The PDK used here is ASAP7 with modified .lib files: the timing, capacitance and power values were changed, while the .lef, .gds and wire RC files are unchanged. All results below are for the modified .lib, and differ from what the original PDK gives.

### src/rtl/regfile_pkg.sv
// ---------------------------------------------------------------------------
// regfile_pkg
// Shared definitions for the multi-port register file: the controller state
// encoding and the default geometry (entries, width, port counts).
// ---------------------------------------------------------------------------
package regfile_pkg;

    localparam int DEF_M  = 32;   // entries
    localparam int DEF_N  = 32;   // data width
    localparam int DEF_NR = 2;    // read ports
    localparam int DEF_NW = 1;    // write ports

    typedef enum logic {
        CLEAR = 1'b0,
        RUN   = 1'b1
    } state_t;

endpackage

### src/rtl/regfile_mp_core.sv
// ---------------------------------------------------------------------------
// regfile_mp_core
// Storage array with the clear/write mux. A clear request has priority over
// the write ports; among write ports the higher index wins on an address
// collision because its assignment is issued last.
//
// Ports
//   clk        : clock, rising edge
//   i_clr      : zero the entry at i_clr_addr this edge
//   i_clr_addr : entry being cleared
//   i_we       : per-port write enable (already qualified by the controller)
//   i_wa       : per-port write address
//   i_wd       : per-port write data
//   o_mem      : full array contents, read combinationally by the top
// ---------------------------------------------------------------------------
import regfile_pkg::*;

module regfile_mp_core #(
    parameter int M        = DEF_M,
    parameter int N        = DEF_N,
    parameter int NW       = DEF_NW,
    parameter int ZERO_REG = 0,
    parameter int AW       = $clog2(M)
) (
    input  logic                   clk,
    input  logic                   i_clr,
    input  logic [AW-1:0]          i_clr_addr,
    input  logic [NW-1:0]          i_we,
    input  logic [NW-1:0][AW-1:0]  i_wa,
    input  logic [NW-1:0][N-1:0]   i_wd,
    output logic [M-1:0][N-1:0]    o_mem
);

    logic [M-1:0][N-1:0] r_mem;

    always_ff @(posedge clk) begin
        if (i_clr) begin
            r_mem[i_clr_addr] <= '0;
        end else begin
            for (int j = 0; j < NW; j++) begin
                // entry 0 never takes data when it is the hardwired zero
                if (i_we[j] && !((ZERO_REG != 0) && (i_wa[j] == '0))) begin
                    r_mem[i_wa[j]] <= i_wd[j];
                end
            end
        end
    end

    assign o_mem = r_mem;

endmodule

### src/rtl/regfile_mp.sv
// ---------------------------------------------------------------------------
// regfile_mp
// Multi-port register file with registered read ports, optional write-first
// bypass, optional hardwired-zero entry 0, and a post-reset clear sequence
// that zeroes one entry per cycle before the file accepts writes.
//
//   state | meaning
//   ------+-----------------------------------------------------------
//   CLEAR | zeroing entry r_cnt each edge; busy=1, writes ignored, dout=0
//   RUN   | normal operation; busy=0
//
// Ports
//   clk  : clock, rising edge
//   rst  : synchronous active-high reset, restarts the clear sequence
//   we   : per-port write enable
//   rw   : per-port write address
//   din  : per-port write data
//   r    : per-port read address
//   dout : per-port read data, one cycle after the address
//   busy : high while the clear sequence runs
// ---------------------------------------------------------------------------
import regfile_pkg::*;

module regfile_mp #(
    parameter int M        = DEF_M,
    parameter int N        = DEF_N,
    parameter int NR       = DEF_NR,
    parameter int NW       = DEF_NW,
    parameter int BYPASS   = 1,
    parameter int ZERO_REG = 0
) (
    input  logic                          clk,
    input  logic                          rst,
    input  logic [NW-1:0]                 we,
    input  logic [NW-1:0][$clog2(M)-1:0]  rw,
    input  logic [NW-1:0][N-1:0]          din,
    input  logic [NR-1:0][$clog2(M)-1:0]  r,
    output logic [NR-1:0][N-1:0]          dout,
    output logic                          busy
);

    localparam int            AW   = $clog2(M);
    localparam logic [AW-1:0] LAST = AW'(M - 1);

    state_t               r_state;
    logic [AW-1:0]        r_cnt;
    logic                 r_busy;
    logic [NR-1:0][N-1:0] r_dout;

    logic                 w_clr;
    logic [NW-1:0]        w_we;
    logic [M-1:0][N-1:0]  w_mem;
    logic [NR-1:0][N-1:0] w_rd;

    // Writes only land in RUN; a reset edge never stores anything.
    assign w_we  = (r_busy || rst) ? '0 : we;
    assign w_clr = (r_state == CLEAR) && !rst;

    always_ff @(posedge clk) begin
        if (rst) begin
            r_state <= CLEAR;
            r_cnt   <= '0;
            r_busy  <= 1'b1;
        end else begin
            case (r_state)
                CLEAR: begin
                    r_cnt <= r_cnt + 1'b1;
                    if (r_cnt == LAST) begin
                        r_state <= RUN;
                        r_busy  <= 1'b0;
                    end
                end
                RUN: begin
                    r_busy <= 1'b0;
                end
                default: begin
                    r_state <= CLEAR;
                    r_cnt   <= '0;
                    r_busy  <= 1'b1;
                end
            endcase
        end
    end

    regfile_mp_core #(
        .M        (M),
        .N        (N),
        .NW       (NW),
        .ZERO_REG (ZERO_REG),
        .AW       (AW)
    ) u_core (
        .clk        (clk),
        .i_clr      (w_clr),
        .i_clr_addr (r_cnt),
        .i_we       (w_we),
        .i_wa       (rw),
        .i_wd       (din),
        .o_mem      (w_mem)
    );

    // Read mux: array contents, then same-cycle write data when bypassing
    // (later port overrides earlier), then the hardwired zero on top.
    always_comb begin
        w_rd = '0;
        for (int k = 0; k < NR; k++) begin
            w_rd[k] = w_mem[r[k]];
            if (BYPASS != 0) begin
                for (int j = 0; j < NW; j++) begin
                    if (w_we[j] && (rw[j] == r[k])) begin
                        w_rd[k] = din[j];
                    end
                end
            end
            if ((ZERO_REG != 0) && (r[k] == '0)) begin
                w_rd[k] = '0;
            end
        end
    end

    always_ff @(posedge clk) begin
        if (rst || r_busy) begin
            r_dout <= '0;
        end else begin
            r_dout <= w_rd;
        end
    end

    assign dout = r_dout;
    assign busy = r_busy;

endmodule

### config.mk
export PLATFORM = asap7
export DESIGN_NAME = regfile_mp
export DESIGN_NICKNAME = d
export VERILOG_FILES = /design/src/rtl/regfile_pkg.sv /design/src/rtl/regfile_mp_core.sv /design/src/rtl/regfile_mp.sv
export SDC_FILE = /design/constraint.sdc
export NUM_CORES = 2
export LEC_CHECK = 0
export ABC_AREA = 0
export BUFFER_PORTS_ARGS = -buffer_cell BUFx2_ASAP7_75t_R
export CORE_MARGIN = 1
export CORE_UTILIZATION = 64
export CORNER = WC
export CTS_CLUSTER_SIZE = 10
export DETAILED_ROUTE_END_ITERATION = 7
export PLACE_DENSITY = 0.89
export SYNTH_ARGS = -nofsm -noshare
export SYNTH_HDL_FRONTEND = slang
export SYNTH_HIERARCHICAL = 1
export SYNTH_MINIMUM_KEEP_SIZE = 0
export SYNTH_SLANG_ARGS = --single-unit
export WC_NLDM_LIB_FILES = /design/modified/asap7sc7p5t_AO_RVT_SS_nldm_211120.lib /design/modified/asap7sc7p5t_INVBUF_RVT_SS_nldm_220122.lib /design/modified/asap7sc7p5t_OA_RVT_SS_nldm_211120.lib /design/modified/asap7sc7p5t_SIMPLE_RVT_SS_nldm_211120.lib /design/modified/asap7sc7p5t_SEQ_RVT_SS_nldm_220123.lib
### constraint.sdc
# times in ps, capacitances in fF
create_clock -name clk -period 488 [get_ports clk]
set_input_delay 24.4 -clock clk [delete_from_list [all_inputs] [get_ports clk]]
set_output_delay 24.4 -clock clk [all_outputs]
set_load 5 [all_outputs]
### asap7_excerpts/config.mk
# From asap7/config.mk (excerpt)
# The design's config.mk overrides what is set with ?=.
export DONT_USE_CELLS          = *x1p*_ASAP7* *xp*_ASAP7*
export DONT_USE_CELLS          += SDF* ICG*
export IO_PLACER_H             ?= M4
export IO_PLACER_V             ?= M5
export MIN_ROUTING_LAYER       ?= M2
export MIN_CLK_ROUTING_LAYER   ?= M4
export MAX_ROUTING_LAYER       ?= M7
### asap7_excerpts/tech.lef
# From asap7/lef/asap7_tech_1x_201209.lef (excerpt)
LAYER M2
  TYPE ROUTING ;
  DIRECTION HORIZONTAL ;
  WIDTH 0.018 ;
  PITCH 0.045 0.036 ;
END M2
LAYER M3
  TYPE ROUTING ;
  DIRECTION VERTICAL ;
  PITCH 0.036 ;
  WIDTH 0.018 ;
END M3
LAYER M4
  TYPE ROUTING ;
  DIRECTION HORIZONTAL ;
  PITCH 0.048 ;
  WIDTH 0.024 ;
END M4
LAYER M5
  TYPE ROUTING ;
  DIRECTION VERTICAL ;
  PITCH 0.048 ;
  WIDTH 0.024 ;
END M5
LAYER M6
  TYPE ROUTING ;
  DIRECTION HORIZONTAL ;
  PITCH 0.064 ;
  WIDTH 0.032 ;
END M6
LAYER M7
  TYPE ROUTING ;
  DIRECTION VERTICAL ;
  PITCH 0.064 ;
  WIDTH 0.032 ;
  TYPE ROUTING ;
  DIRECTION VERTICAL ;
END M7
# From asap7/lef/asap7sc7p5t_28_R_1x_220121a.lef (excerpt)
SITE asap7sc7p5t
  CLASS CORE ;
  SIZE 0.054 BY 0.270 ;
END asap7sc7p5t
### asap7_excerpts/setRC.tcl
# From asap7/setRC.tcl (excerpt)
# Resistance in kohm and capacitance in fF, per um of wire. Final timing uses extracted values instead.
set_layer_rc -layer M2 -resistance 4.62311E-02 -capacitance 1.84542E-01
set_layer_rc -layer M3 -resistance 3.63251E-02 -capacitance 1.53955E-01
set_layer_rc -layer M4 -resistance 2.03083E-02 -capacitance 1.89434E-01
set_layer_rc -layer M5 -resistance 1.93005E-02 -capacitance 1.71593E-01
set_layer_rc -layer M6 -resistance 1.18619E-02 -capacitance 1.76146E-01
set_layer_rc -layer M7 -resistance 1.25311E-02 -capacitance 1.47030E-01
set_wire_rc -signal -resistance 3.23151E-02 -capacitance 1.73323E-01
set_wire_rc -clock -resistance 5.13971E-02 -capacitance 1.44549E-01
### asap7_excerpts/modified/cells.lib
/* modified .lib (not the original values) */
/* An excerpt, not the whole library; the values are the modified ones that the flow read. It holds,
   for a selection of cell families, the type with the most instances after synthesis. Some cells of
   the worst setup path after layout are included. Some of that path's arcs have their delay table,
   with only the index points near the path's slews and loads. Where several tables fit an arc's
   edges, the slowest sets its delay; tables that set no delay on this path are left out. Further
   tables are examples, with their first few index points only. All files have the units and
   conditions of the first. Everything else is left out. */
/* /design/modified/asap7sc7p5t_AO_RVT_SS_nldm_211120.lib (modified) */
library (asap7sc7p5t_AO_RVT_SS_nldm_211120) {
  delay_model : table_lookup;
  capacitive_load_unit (1,ff);
  leakage_power_unit : "1pW";
  time_unit : "1ps";
  voltage_unit : "1V";
  nom_voltage : 0.63;
  lu_table_template (delay_template_7x7_x1) {
    variable_1 : input_net_transition;
    variable_2 : total_output_net_capacitance;
  }
  cell (AO22x1_ASAP7_75t_R) {
    area : 0.13122;
    pin (Y) {
      direction : output;
      function : "(A1 * A2) + (B1 * B2)";
      max_capacitance : 46.08;
      timing () {
        related_pin : "A2";
        timing_sense : positive_unate;
        timing_type : combinational;
        when : "(A1 * !B1 * B2)";
        cell_rise (delay_template_7x7_x1) {
          index_1 ("80, 160, 320");
          index_2 ("0.72, 1.44");
          values ( \
            "50.0439, 55.6101", \
            "63.7548, 69.5613", \
            "82.5, 88.9446" \
          );
        }
      }
    }
    pin (A1) {
      direction : input;
      capacitance : 0.336993;
    }
    pin (A2) {
      direction : input;
      capacitance : 0.369259;
    }
    pin (B1) {
      direction : input;
      capacitance : 0.358716;
    }
    pin (B2) {
      direction : input;
      capacitance : 0.38352;
    }
  }
  cell (AO22x2_ASAP7_75t_R) {
    area : 0.1458;
    leakage_power () {
      value : 1923.36;
    }
    pin (Y) {
      direction : output;
      function : "(A1 * A2) + (B1 * B2)";
      max_capacitance : 92.16;
    }
    pin (A1) {
      direction : input;
      capacitance : 0.456709;
    }
    pin (A2) {
      direction : input;
      capacitance : 0.501284;
    }
    pin (B1) {
      direction : input;
      capacitance : 0.489187;
    }
    pin (B2) {
      direction : input;
      capacitance : 0.527206;
    }
  }
}
/* /design/modified/asap7sc7p5t_INVBUF_RVT_SS_nldm_220122.lib (modified) */
library (asap7sc7p5t_INVBUF_RVT_SS_nldm_211120) {
  lu_table_template (delay_template_7x7_x1) {
    variable_1 : input_net_transition;
    variable_2 : total_output_net_capacitance;
  }
  cell (BUFx2_ASAP7_75t_R) {
    area : 0.0729;
    leakage_power () {
      value : 2904.29;
    }
    pin (Y) {
      direction : output;
      function : "A";
      max_capacitance : 92.16;
      timing () {
        related_pin : "A";
        timing_sense : positive_unate;
        timing_type : combinational;
        cell_rise (delay_template_7x7_x1) {
          index_1 ("20, 40");
          index_2 ("1.44, 2.88, 5.76");
          values ( \
            "34.0826, 40.0943, 51.1175", \
            "41.8403, 47.8753, 58.9088" \
          );
        }
      }
    }
    pin (A) {
      direction : input;
      capacitance : 0.582475;
    }
  }
  cell (INVx1_ASAP7_75t_R) {
    area : 0.04374;
    leakage_power () {
      value : 523.297;
    }
    pin (Y) {
      direction : output;
      function : "!A";
      max_capacitance : 46.08;
      timing () {
        related_pin : "A";
        timing_sense : negative_unate;
        timing_type : combinational;
        cell_fall (delay_template_7x7_x1) {
          index_1 ("20, 40");
          index_2 ("0.72, 1.44, 2.88");
          values ( \
            "11.0567, 14.3285, 20.1347", \
            "14.9092, 19.5328, 26.4971" \
          );
        }
      }
    }
    pin (A) {
      direction : input;
      capacitance : 0.723457;
    }
  }
}
/* /design/modified/asap7sc7p5t_OA_RVT_SS_nldm_211120.lib (modified) */
library (asap7sc7p5t_OA_RVT_SS_nldm_211120) {
  lu_table_template (delay_template_7x7_x1) {
    variable_1 : input_net_transition;
    variable_2 : total_output_net_capacitance;
  }
  power_lut_template (power_template_7x7_x1) {
    variable_1 : input_transition_time;
    variable_2 : total_output_net_capacitance;
  }
  cell (OA211x2_ASAP7_75t_R) {
    area : 0.11664;
    leakage_power () {
      value : 2132.48;
    }
    pin (Y) {
      direction : output;
      function : "(A1 * B * C) + (A2 * B * C)";
      max_capacitance : 92.16;
      timing () {
        related_pin : "A1";
        timing_sense : positive_unate;
        timing_type : combinational;
        cell_rise (delay_template_7x7_x1) {
          index_1 ("5, 10, 20");
          index_2 ("1.44, 2.88");
          values ( \
            "23.457, 27.5022", \
            "24.3173, 28.3525", \
            "26.1533, 30.2003" \
          );
        }
      }
      internal_power () {
        related_pin : "C";
        when : "(!A1 * A2 * B)";
        rise_power (power_template_7x7_x1) {
          index_1 ("5, 10, 20");
          index_2 ("1.44, 2.88, 5.76");
          values ( \
            "0.188907, 0.193858, 0.200896", \
            "0.188019, 0.192984, 0.200088", \
            "0.186455, 0.191814, 0.198819" \
          );
        }
      }
    }
    pin (A1) {
      direction : input;
      capacitance : 0.425367;
    }
    pin (A2) {
      direction : input;
      capacitance : 0.452519;
    }
    pin (B) {
      direction : input;
      capacitance : 0.343045;
    }
    pin (C) {
      direction : input;
      capacitance : 0.352647;
    }
  }
}
/* /design/modified/asap7sc7p5t_SIMPLE_RVT_SS_nldm_211120.lib (modified) */
library (asap7sc7p5t_SIMPLE_RVT_SS_nldm_211120) {
  lu_table_template (delay_template_7x7_x1) {
    variable_1 : input_net_transition;
    variable_2 : total_output_net_capacitance;
  }
  power_lut_template (power_template_7x7_x1) {
    variable_1 : input_transition_time;
    variable_2 : total_output_net_capacitance;
  }
  cell (AND2x2_ASAP7_75t_R) {
    area : 0.08748;
    leakage_power () {
      value : 3274.77;
    }
    pin (Y) {
      direction : output;
      function : "(A * B)";
      max_capacitance : 92.16;
    }
    pin (A) {
      direction : input;
      capacitance : 0.447496;
    }
    pin (B) {
      direction : input;
      capacitance : 0.490388;
    }
  }
  cell (AND3x2_ASAP7_75t_R) {
    area : 0.10206;
    pin (Y) {
      direction : output;
      function : "(A * B * C)";
      max_capacitance : 92.16;
      timing () {
        related_pin : "A";
        timing_sense : positive_unate;
        timing_type : combinational;
        cell_rise (delay_template_7x7_x1) {
          index_1 ("20, 40, 80");
          index_2 ("2.88, 5.76, 11.52");
          values ( \
            "32.4765, 39.6692, 52.4478", \
            "36.5901, 43.7887, 56.5498", \
            "43.7505, 50.967, 63.7605" \
          );
        }
      }
    }
    pin (A) {
      direction : input;
      capacitance : 0.548068;
    }
    pin (B) {
      direction : input;
      capacitance : 0.509482;
    }
    pin (C) {
      direction : input;
      capacitance : 0.542222;
    }
  }
  cell (NAND2x1_ASAP7_75t_R) {
    area : 0.08748;
    leakage_power () {
      value : 1050.5;
    }
    pin (Y) {
      direction : output;
      function : "(!A) + (!B)";
      max_capacitance : 46.08;
      timing () {
        related_pin : "A";
        timing_sense : negative_unate;
        timing_type : combinational;
        cell_rise (delay_template_7x7_x1) {
          index_1 ("5, 10");
          index_2 ("0.72, 1.44, 2.88");
          values ( \
            "12.2279, 16.1052, 23.6965", \
            "13.5711, 17.4817, 25.1044" \
          );
        }
      }
      internal_power () {
        related_pin : "B";
        rise_power (power_template_7x7_x1) {
          index_1 ("5, 10");
          index_2 ("0.72, 1.44");
          values ( \
            "0.184252, 0.190016", \
            "0.176685, 0.183901" \
          );
        }
      }
    }
    pin (A) {
      direction : input;
      capacitance : 0.813911;
    }
    pin (B) {
      direction : input;
      capacitance : 0.813511;
    }
  }
  cell (NOR2x1_ASAP7_75t_R) {
    area : 0.08748;
    leakage_power () {
      value : 1325.48;
    }
    pin (Y) {
      direction : output;
      function : "(!A * !B)";
      max_capacitance : 46.08;
      timing () {
        related_pin : "A";
        timing_sense : negative_unate;
        timing_type : combinational;
        cell_rise (delay_template_7x7_x1) {
          index_1 ("40, 80");
          index_2 ("1.44, 2.88");
          values ( \
            "28.4667, 38.4251", \
            "34.6579, 46.5733" \
          );
        }
      }
    }
    pin (A) {
      direction : input;
      capacitance : 0.902597;
    }
    pin (B) {
      direction : input;
      capacitance : 0.917428;
    }
  }
  cell (OR4x1_ASAP7_75t_R) {
    area : 0.10206;
    leakage_power () {
      value : 795.372;
    }
    pin (Y) {
      direction : output;
      function : "(A) + (B) + (C) + (D)";
      max_capacitance : 46.08;
      timing () {
        related_pin : "C";
        timing_sense : positive_unate;
        timing_type : combinational;
        cell_fall (delay_template_7x7_x1) {
          index_1 ("20, 40");
          index_2 ("2.88, 5.76");
          values ( \
            "56.3296, 68.8702", \
            "58.9277, 71.4567" \
          );
        }
      }
    }
    pin (A) {
      direction : input;
      capacitance : 0.620467;
    }
    pin (B) {
      direction : input;
      capacitance : 0.571066;
    }
    pin (C) {
      direction : input;
      capacitance : 0.566555;
    }
    pin (D) {
      direction : input;
      capacitance : 0.58794;
    }
  }
  cell (XNOR2x2_ASAP7_75t_R) {
    area : 0.16038;
    leakage_power () {
      value : 4198.35;
    }
    pin (Y) {
      direction : output;
      function : "(A * B) + (!A * !B)";
      max_capacitance : 92.16;
      timing () {
        related_pin : "A";
        timing_sense : positive_unate;
        timing_type : combinational;
        when : "B";
        cell_rise (delay_template_7x7_x1) {
          index_1 ("5, 10, 20");
          index_2 ("1.44, 2.88, 5.76");
          values ( \
            "20.3023, 24.0491, 30.5229", \
            "21.1449, 24.893, 31.3674", \
            "22.8055, 26.5468, 33.0232" \
          );
        }
      }
    }
    pin (A) {
      direction : input;
      capacitance : 1.19089;
    }
    pin (B) {
      direction : input;
      capacitance : 1.1336;
    }
  }
}
/* /design/modified/asap7sc7p5t_SEQ_RVT_SS_nldm_220123.lib (modified) */
library (asap7sc7p5t_SEQ_RVT_SS_nldm_220123) {
  lu_table_template (delay_template_7x7) {
    variable_1 : input_net_transition;
    variable_2 : total_output_net_capacitance;
  }
  power_lut_template (passive_power_template_7x1) {
    variable_1 : input_transition_time;
  }
  cell (DFFHQNx1_ASAP7_75t_R) {
    area : 0.2916;
    leakage_power () {
      value : 3085.28;
    }
    pin (QN) {
      direction : output;
      function : "IQN";
      max_capacitance : 46.08;
      timing () {
        related_pin : "CLK";
        timing_sense : non_unate;
        timing_type : rising_edge;
        cell_rise (delay_template_7x7) {
          index_1 ("10, 20, 40, 80");
          index_2 ("1.44, 2.88");
          values ( \
            "83.8201, 97.2143", \
            "87.7526, 101.142", \
            "95.0267, 108.416", \
            "106.112, 119.504" \
          );
        }
      }
    }
    pin (CLK) {
      direction : input;
      capacitance : 0.513634;
      internal_power () {
        when : "(!D * !QN)";
        fall_power (passive_power_template_7x1) {
          index_1 ("5, 10");
          values ( \
            "0.58218, 0.579467" \
          );
        }
      }
    }
    pin (D) {
      direction : input;
      capacitance : 0.603435;
    }
    ff (IQN,IQNN) {
      clocked_on : "CLK";
      next_state : "!D";
    }
  }
}
# results with the modified .lib
# Yosys cells after proc, flatten, opt, wreduce, memory -nomap -nowiden
# Cells that the tools add are included.
# word_totals
regBits	1095
input_bits	50
output_inout_bits	65
elab_cells	77
# classes
n_lt_le_gt_ge	6
n_bitwise	3
mux	18
reduce_logical	8
eq_ne	4
add_sub_neg	1
# op_table
op	count
$mux W1024	2
$and A1024 B1024 Y1024	1
$bwmux W1024	1
$not A1024 Y1024	1
$bmux W32 S5	2
$demux W32 S5	2
$mux W32	6
$lt A5 B6 Y1 const B	4
$eq A5 B5 Y1	2
$ge A5 B1 Y1 const B	2
$add A5 B1 Y5 const B	1
$eq A5 B5 Y1 const B	1
$logic_and A1 B1 Y1	5
$mux W1	4
$ne A2 B1 Y1 const B	1
$pmux W1 S2	1
$reduce_bool A2 Y1	1
$logic_not A1 Y1	1
$logic_or A1 B1 Y1	1
$not A1 Y1	1

# Longest topological paths before layout
# depth
depth_word	7
mapped_depth	12
depth_no_buf	7

# Cells and area by module
# The synthesis kept the hierarchy.
# modules_own_cells
mod	area_per_inst_um2	instances	cells_each
regfile_mp_core	550.220	1	3927
regfile_mp	376.339	1	3926

# Worst setup path after synthesis
# Ideal clock, no wire load.
# synth_path
kind	input port to flip-flop
start	in rst
end	reg u_core.r_mem, in the netlist u_core/o_mem[33]
setup_slack_ps	31.0
t_arrival_ps	427.3
path_buffers	7
path_stages	12
required_time_ps	458.3
setup_time_ps	29.7
path_cell_list	INVx1 BUFx2 BUFx2 AND2x2 BUFx6f INVx3 AND4x2 BUFx12f BUFx6f BUFx4f AO32x1 BUFx3
# synth_between
elab_chain_cells	3
word_cells_on_any_way	6
classes_between	2 x mux; 4 x reduce/logical
# synth_lines
element	line	rtl
start, declared	regfile_mp.sv:33	input logic rst,
$logic_not A1 Y1 *	regfile_mp.sv:57	assign w_clr = (r_state == CLEAR) && !rst;
$logic_and A1 B1 Y1 *	regfile_mp.sv:57	
via w_clr	regfile_mp.sv:50	logic w_clr;
$mux W1024 or $reduce_bool A2 Y1 (tied branches)	-	
end signal, assigned by index	regfile_mp_core.sv:43	r_mem[i_wa[j]] <= i_wd[j];
end, declared	regfile_mp_core.sv:34	logic [M-1:0][N-1:0] r_mem;
# Mark *: on every way through the listed nets, which the timed path passes. The rest lies on a longest branch.
# A chain may end at the register's enable or synchronous reset.

# Worst setup path in the final report
# layout_path
start	reg r_busy, in the netlist busy
end	reg u_core.r_mem, in the netlist u_core/o_mem[696]
# layout_between
elab_chain_cells	3
# layout_lines
element	line	rtl
start, declared	regfile_mp.sv:47	logic r_busy;
start signal, assigned	regfile_mp.sv:63	r_busy <= 1'b1;
start signal, assigned	regfile_mp.sv:70	r_busy <= 1'b0;
start signal, assigned	regfile_mp.sv:74	r_busy <= 1'b0;
$logic_or A1 B1 Y1	regfile_mp.sv:56	assign w_we = (r_busy || rst) ? '0 : we;
$mux W1	regfile_mp.sv:56	
$reduce_bool A2 Y1 (no line)	-	
# Every way passes these cells.

# Cells and area after synthesis, for the excerpt's cell types
# synth_cells_by_type
cell_type	count	total_area_um2
INVx1	1568	68.584
DFFHQNx1	1095	319.302
NAND2x1	926	81.006
OA211x2	900	104.976
BUFx2	843	61.455
AO22x2	480	69.984
OR4x1	219	22.351
AO22x1	160	20.995
AND2x2	107	9.360
NOR2x1	48	4.199
XNOR2x2	11	1.764
other types (28)	1496	162.582
all cells	7853	926.559

# Slew, load and delay along the final worst setup path
# Loads are pin plus wire capacitance. Wire resistance can move a delay away from a plain table lookup.
# layout_path_start
kind	flip-flop to flip-flop
launch_clk_at_ps	219.0
# layout_path_arcs
cell_type	pins	edges	input_wire_delay_ps	input_transition_ps	output_load_fF	cell_delay_ps
DFFHQNx1	CLK -> QN	rise -> rise	0.0	23.1	2.37	97.5
AND3x2	A -> Y	rise -> rise	0.2	56.1	5.75	46.2
INVx1	A -> Y	rise -> fall	0.6	35.2	2.86	24.7
OR4x1	C -> Y	fall -> fall	0.2	30.0	5.13	67.1
NOR2x1	A -> Y	fall -> rise	0.7	52.0	2.20	35.8
BUFx6f	A -> Y	rise -> rise	0.2	51.7	28.40	65.9
AO22x1	A2 -> Y	rise -> rise	21.5	111.8	0.79	56.0
BUFx2	A -> Y	rise -> rise	0.1	23.7	0.93	33.4
# layout_capture
t_arrival_ps	669.2
required_time_ps	666.2
setup_slack_ps	-3.0

# results with the modified .lib
==> metrics.yaml <==
power:
  ir_worst_vdd_v: 0.00430
  leakagePower_uw: 11.4
  p_per_area_nw_per_um2: 5740
  p_total_uw: 5350
yosys:
  yosys-top-cells-area: "DFFHQNx1 (34%), OA211x2 (11%), NAND2x1 (8.7%)"
  synth_comb_area_leader: "compound AO/OA/AOI/OAI gates"
  ys_ff_latch: 1095
  syn_inst: 7853
  synthFlopType: "DFFHQNx1"
  synthSimpleGateAreaFrac_pct: 13.9
  synth_area_leader_cell: "DFFHQNx1"
  syn-mean-instance-area_sq_um: 0.118
  synth_top_cell_area_share_pct: 34.5
  synthXorXnorAreaFrac_pct: 0.209
  synth_area_sq_um: 927
  synth_nets: 7903
  async_flop_share_pct: 0
  yosysWarnings: 33
  yosys.cell_types.count: 39
  synth-compound-area-share_pct: 33.5
  ys_seq_area_share_pct: 34.5
  synth_fa_ha_area_share_pct: 0
worst_hold_path:
  min_path_type: "input pin to flip-flop"
routing:
  drc: 0
  first_pass_iters: 6
  viasPerCell: 9.85
  vias: 75700
  drt_iter0_markers: 2696
  routed_wl_microns: 28700
  routedWlPerCell_microns: 3.74
  ant_nets: 0
place:
  io_buffers: 114
  dp.cells: 7380
  dp_hpwl_microns: 16600
  dp_slack_ps: 17.5
  gp_congestion: 0.636
cts:
  tritoncts: "built"
  htreeDepth: 3
  numCtsBuffers: 119
  clock_latency_ps: 222
  cts_sinks: 1095
  clock_path_buffers: 3
  cts.clk_slew.worst_paths_ps: 23
  cts_root_buf: "BUFx8"
timing:
  tightest_slew_ps: 378
  hold_ws_ps: 11.5
  rsz0062_at_grt: "false"
  fin_ws_ps: -2.96
  fin_crit_sh_pct: 101
  period_minus_slack_ps: 491
  finClkSkew_ps: 32.5
  setup_violations: 5
  drv_slew: 76
  hold_violations: 0
  timing.slew.headroom_pct: -18.2
  max_freq_mhz: 2040
die:
  ioPinCount: 115
  die_h_microns: 40.0
  dieArea_sq_um: 1600
  initial_core_util_pct: 64.5
  num_rows: 140
  die_x_microns: 40.0
  core_sq_um: 1440
worst_setup_path:
  start_kind: "flip-flop"
  worstSetupEndpointType: "flip-flop"
  path_buf_inv: 3
  cp.required_ps: 666
  r2r_slack_ps: -3
  worstPathCellList: "AND3x2, INVx1, OR4x1, NOR2x1, BUFx6f, AO22x1, BUFx2"
  path_class: "flip-flop to flip-flop"
  cp_slowest_stage_delay_ps: 97
  crit_fanout: 28
  cp.arrival_ps: 669
  path_delay_family: "simple AND/OR/NAND/NOR gates"
  cpMaxStageDelayCell: "DFFHQNx1"
cells_and_area:
  fin_nets: 7379
  finalNonFillerCells: 7685
  n_antenna_cell: 0
  layout-drive-gt1-share_pct: 33.7
  final_util_pct: 64.9
  area_growth_pct: 0.684
flow_run:
  max_cap_violations: 0
global_routing:
  grt_max_degree: 137
  grt_pass1_wl_microns: 39900
  grt_pass1_vias: 64200
  track_usage_pct: 20.3
  gr-total-overflow: 0
status:
  status: "complete, but fails checks"
  violations: "max-slew violations, negative setup slack"
==> cells by family (layout without fill, tap and decap cells) <==
| family | count (synthesis) | in the layout |
|---|---|---|
| flops | 1095 | 1095 |
| compound gates | 2542 | 2542 |
| simple gates | 1424 | 1424 |
| buf+inv | 2780 | 2261 |
| xor+xnor | 12 | 12 |
==> tightest hold or removal path, cell delays in order <==
cell	delay [ps]
BUFx2	26
BUFx2	31
BUFx2	31
BUFx2	41
BUFx2	58
AO22x1	40
==> area by class of cell <==
cell class / count / area [sq um]
repair buffers: 564 / 53.0
flip-flops and latches: 1095 / 319
clock inverters: 4 / 1.81
fillers: 6268 / 504
inverters: 1571 / 69.0
well taps: 351 / 10.2
clock buffers: 122 / 37.9
multi-input cells: 3978 / 442
==> synth_stat cells, types with 32 or more instances <==
master / count
INVx1: 1568
DFFHQNx1: 1095
NAND2x1: 926
OA211x2: 900
BUFx2: 843
AO22x2: 480
AO32x1: 406
BUFx3: 311
OR4x1: 219
OA21x2: 209
AO22x1: 160
AO21x1: 158
AND2x2: 107
AO221x1: 67
AOI21x1: 62
AOI211x1: 56
OR2x2: 50
NOR2x1: 48
BUFx6f: 40
OAI21x1: 36
AND3x1: 32
==> routing by layer <==
| layer | track usage (%) | routed length [microns] |
|---|---|---|
| M5 | 7.09 | 1750 |
| M3 | 39.8 | 13100 |
| M7 | 0.0378 | 9 |
| M2 | 42.4 | 7150 |
| M6 | 0.198 | 168 |
| M4 | 10.6 | 6530 |
==> layout by cell type, fill, tap and decap left out, drive strengths merged, types with 55 or more instances in the layout <==
master / count
AND2: 107
AO21: 158
AO22: 640
AO221: 67
AO32: 406
AOI21: 62
AOI211: 56
BUF: 686
DFFHQN: 1095
INV: 1571
NAND2: 926
NOR2: 55
OA21: 209
OA211: 900
OR4: 221
==> per-stage QoR <==
stage / TNS, ps / cell area, sq um
6_report: -7.55 / 933
2_1_floorplan: 0 / 927
3_3_place_gp: 0 / 880
4_1_cts: 0 / 933
3_5_place_dp: 0 / 880
5_1_grt: 0 / 933
==> timing repair <==
| item | 4_1_cts | 5_1_grt |
|---|---|---|
| resized for setup | 3 | 8 |
| hold endpoints to repair | 1095 | 0 |
| hold buffers | 177 | 0 |
| endpoints found under the setup margin | 1 | 74 |
| setup buffers | 0 | 2 |
==> report_power, final <==
group / switching (uW) / internal (uW) / leakage, uW
clock network: 941 / 1120 / 1.29
logic: 294 / 256 / 7.42
registers: 3.70 / 2720 / 2.69
total: 1240 / 4100 / 11.4
==> state kept, by name, indices dropped and copies added, names as in the netlist <==
signal        flops
u_core/o_mem   1024
dout             64
r_cnt             5
busy              1
r_state           1
==> path summary, 6_finish.rpt <==
check,end,depth (start not counted),startpoint
hold reg to reg,r_cnt[0],2,r_cnt[0]
hold / removal,u_core/o_mem[683],6,din[11]
setup / recovery,u_core/o_mem[696],7,busy
setup reg to reg,u_core/o_mem[696],7,busy
Power figures use the tool's default switching activity.
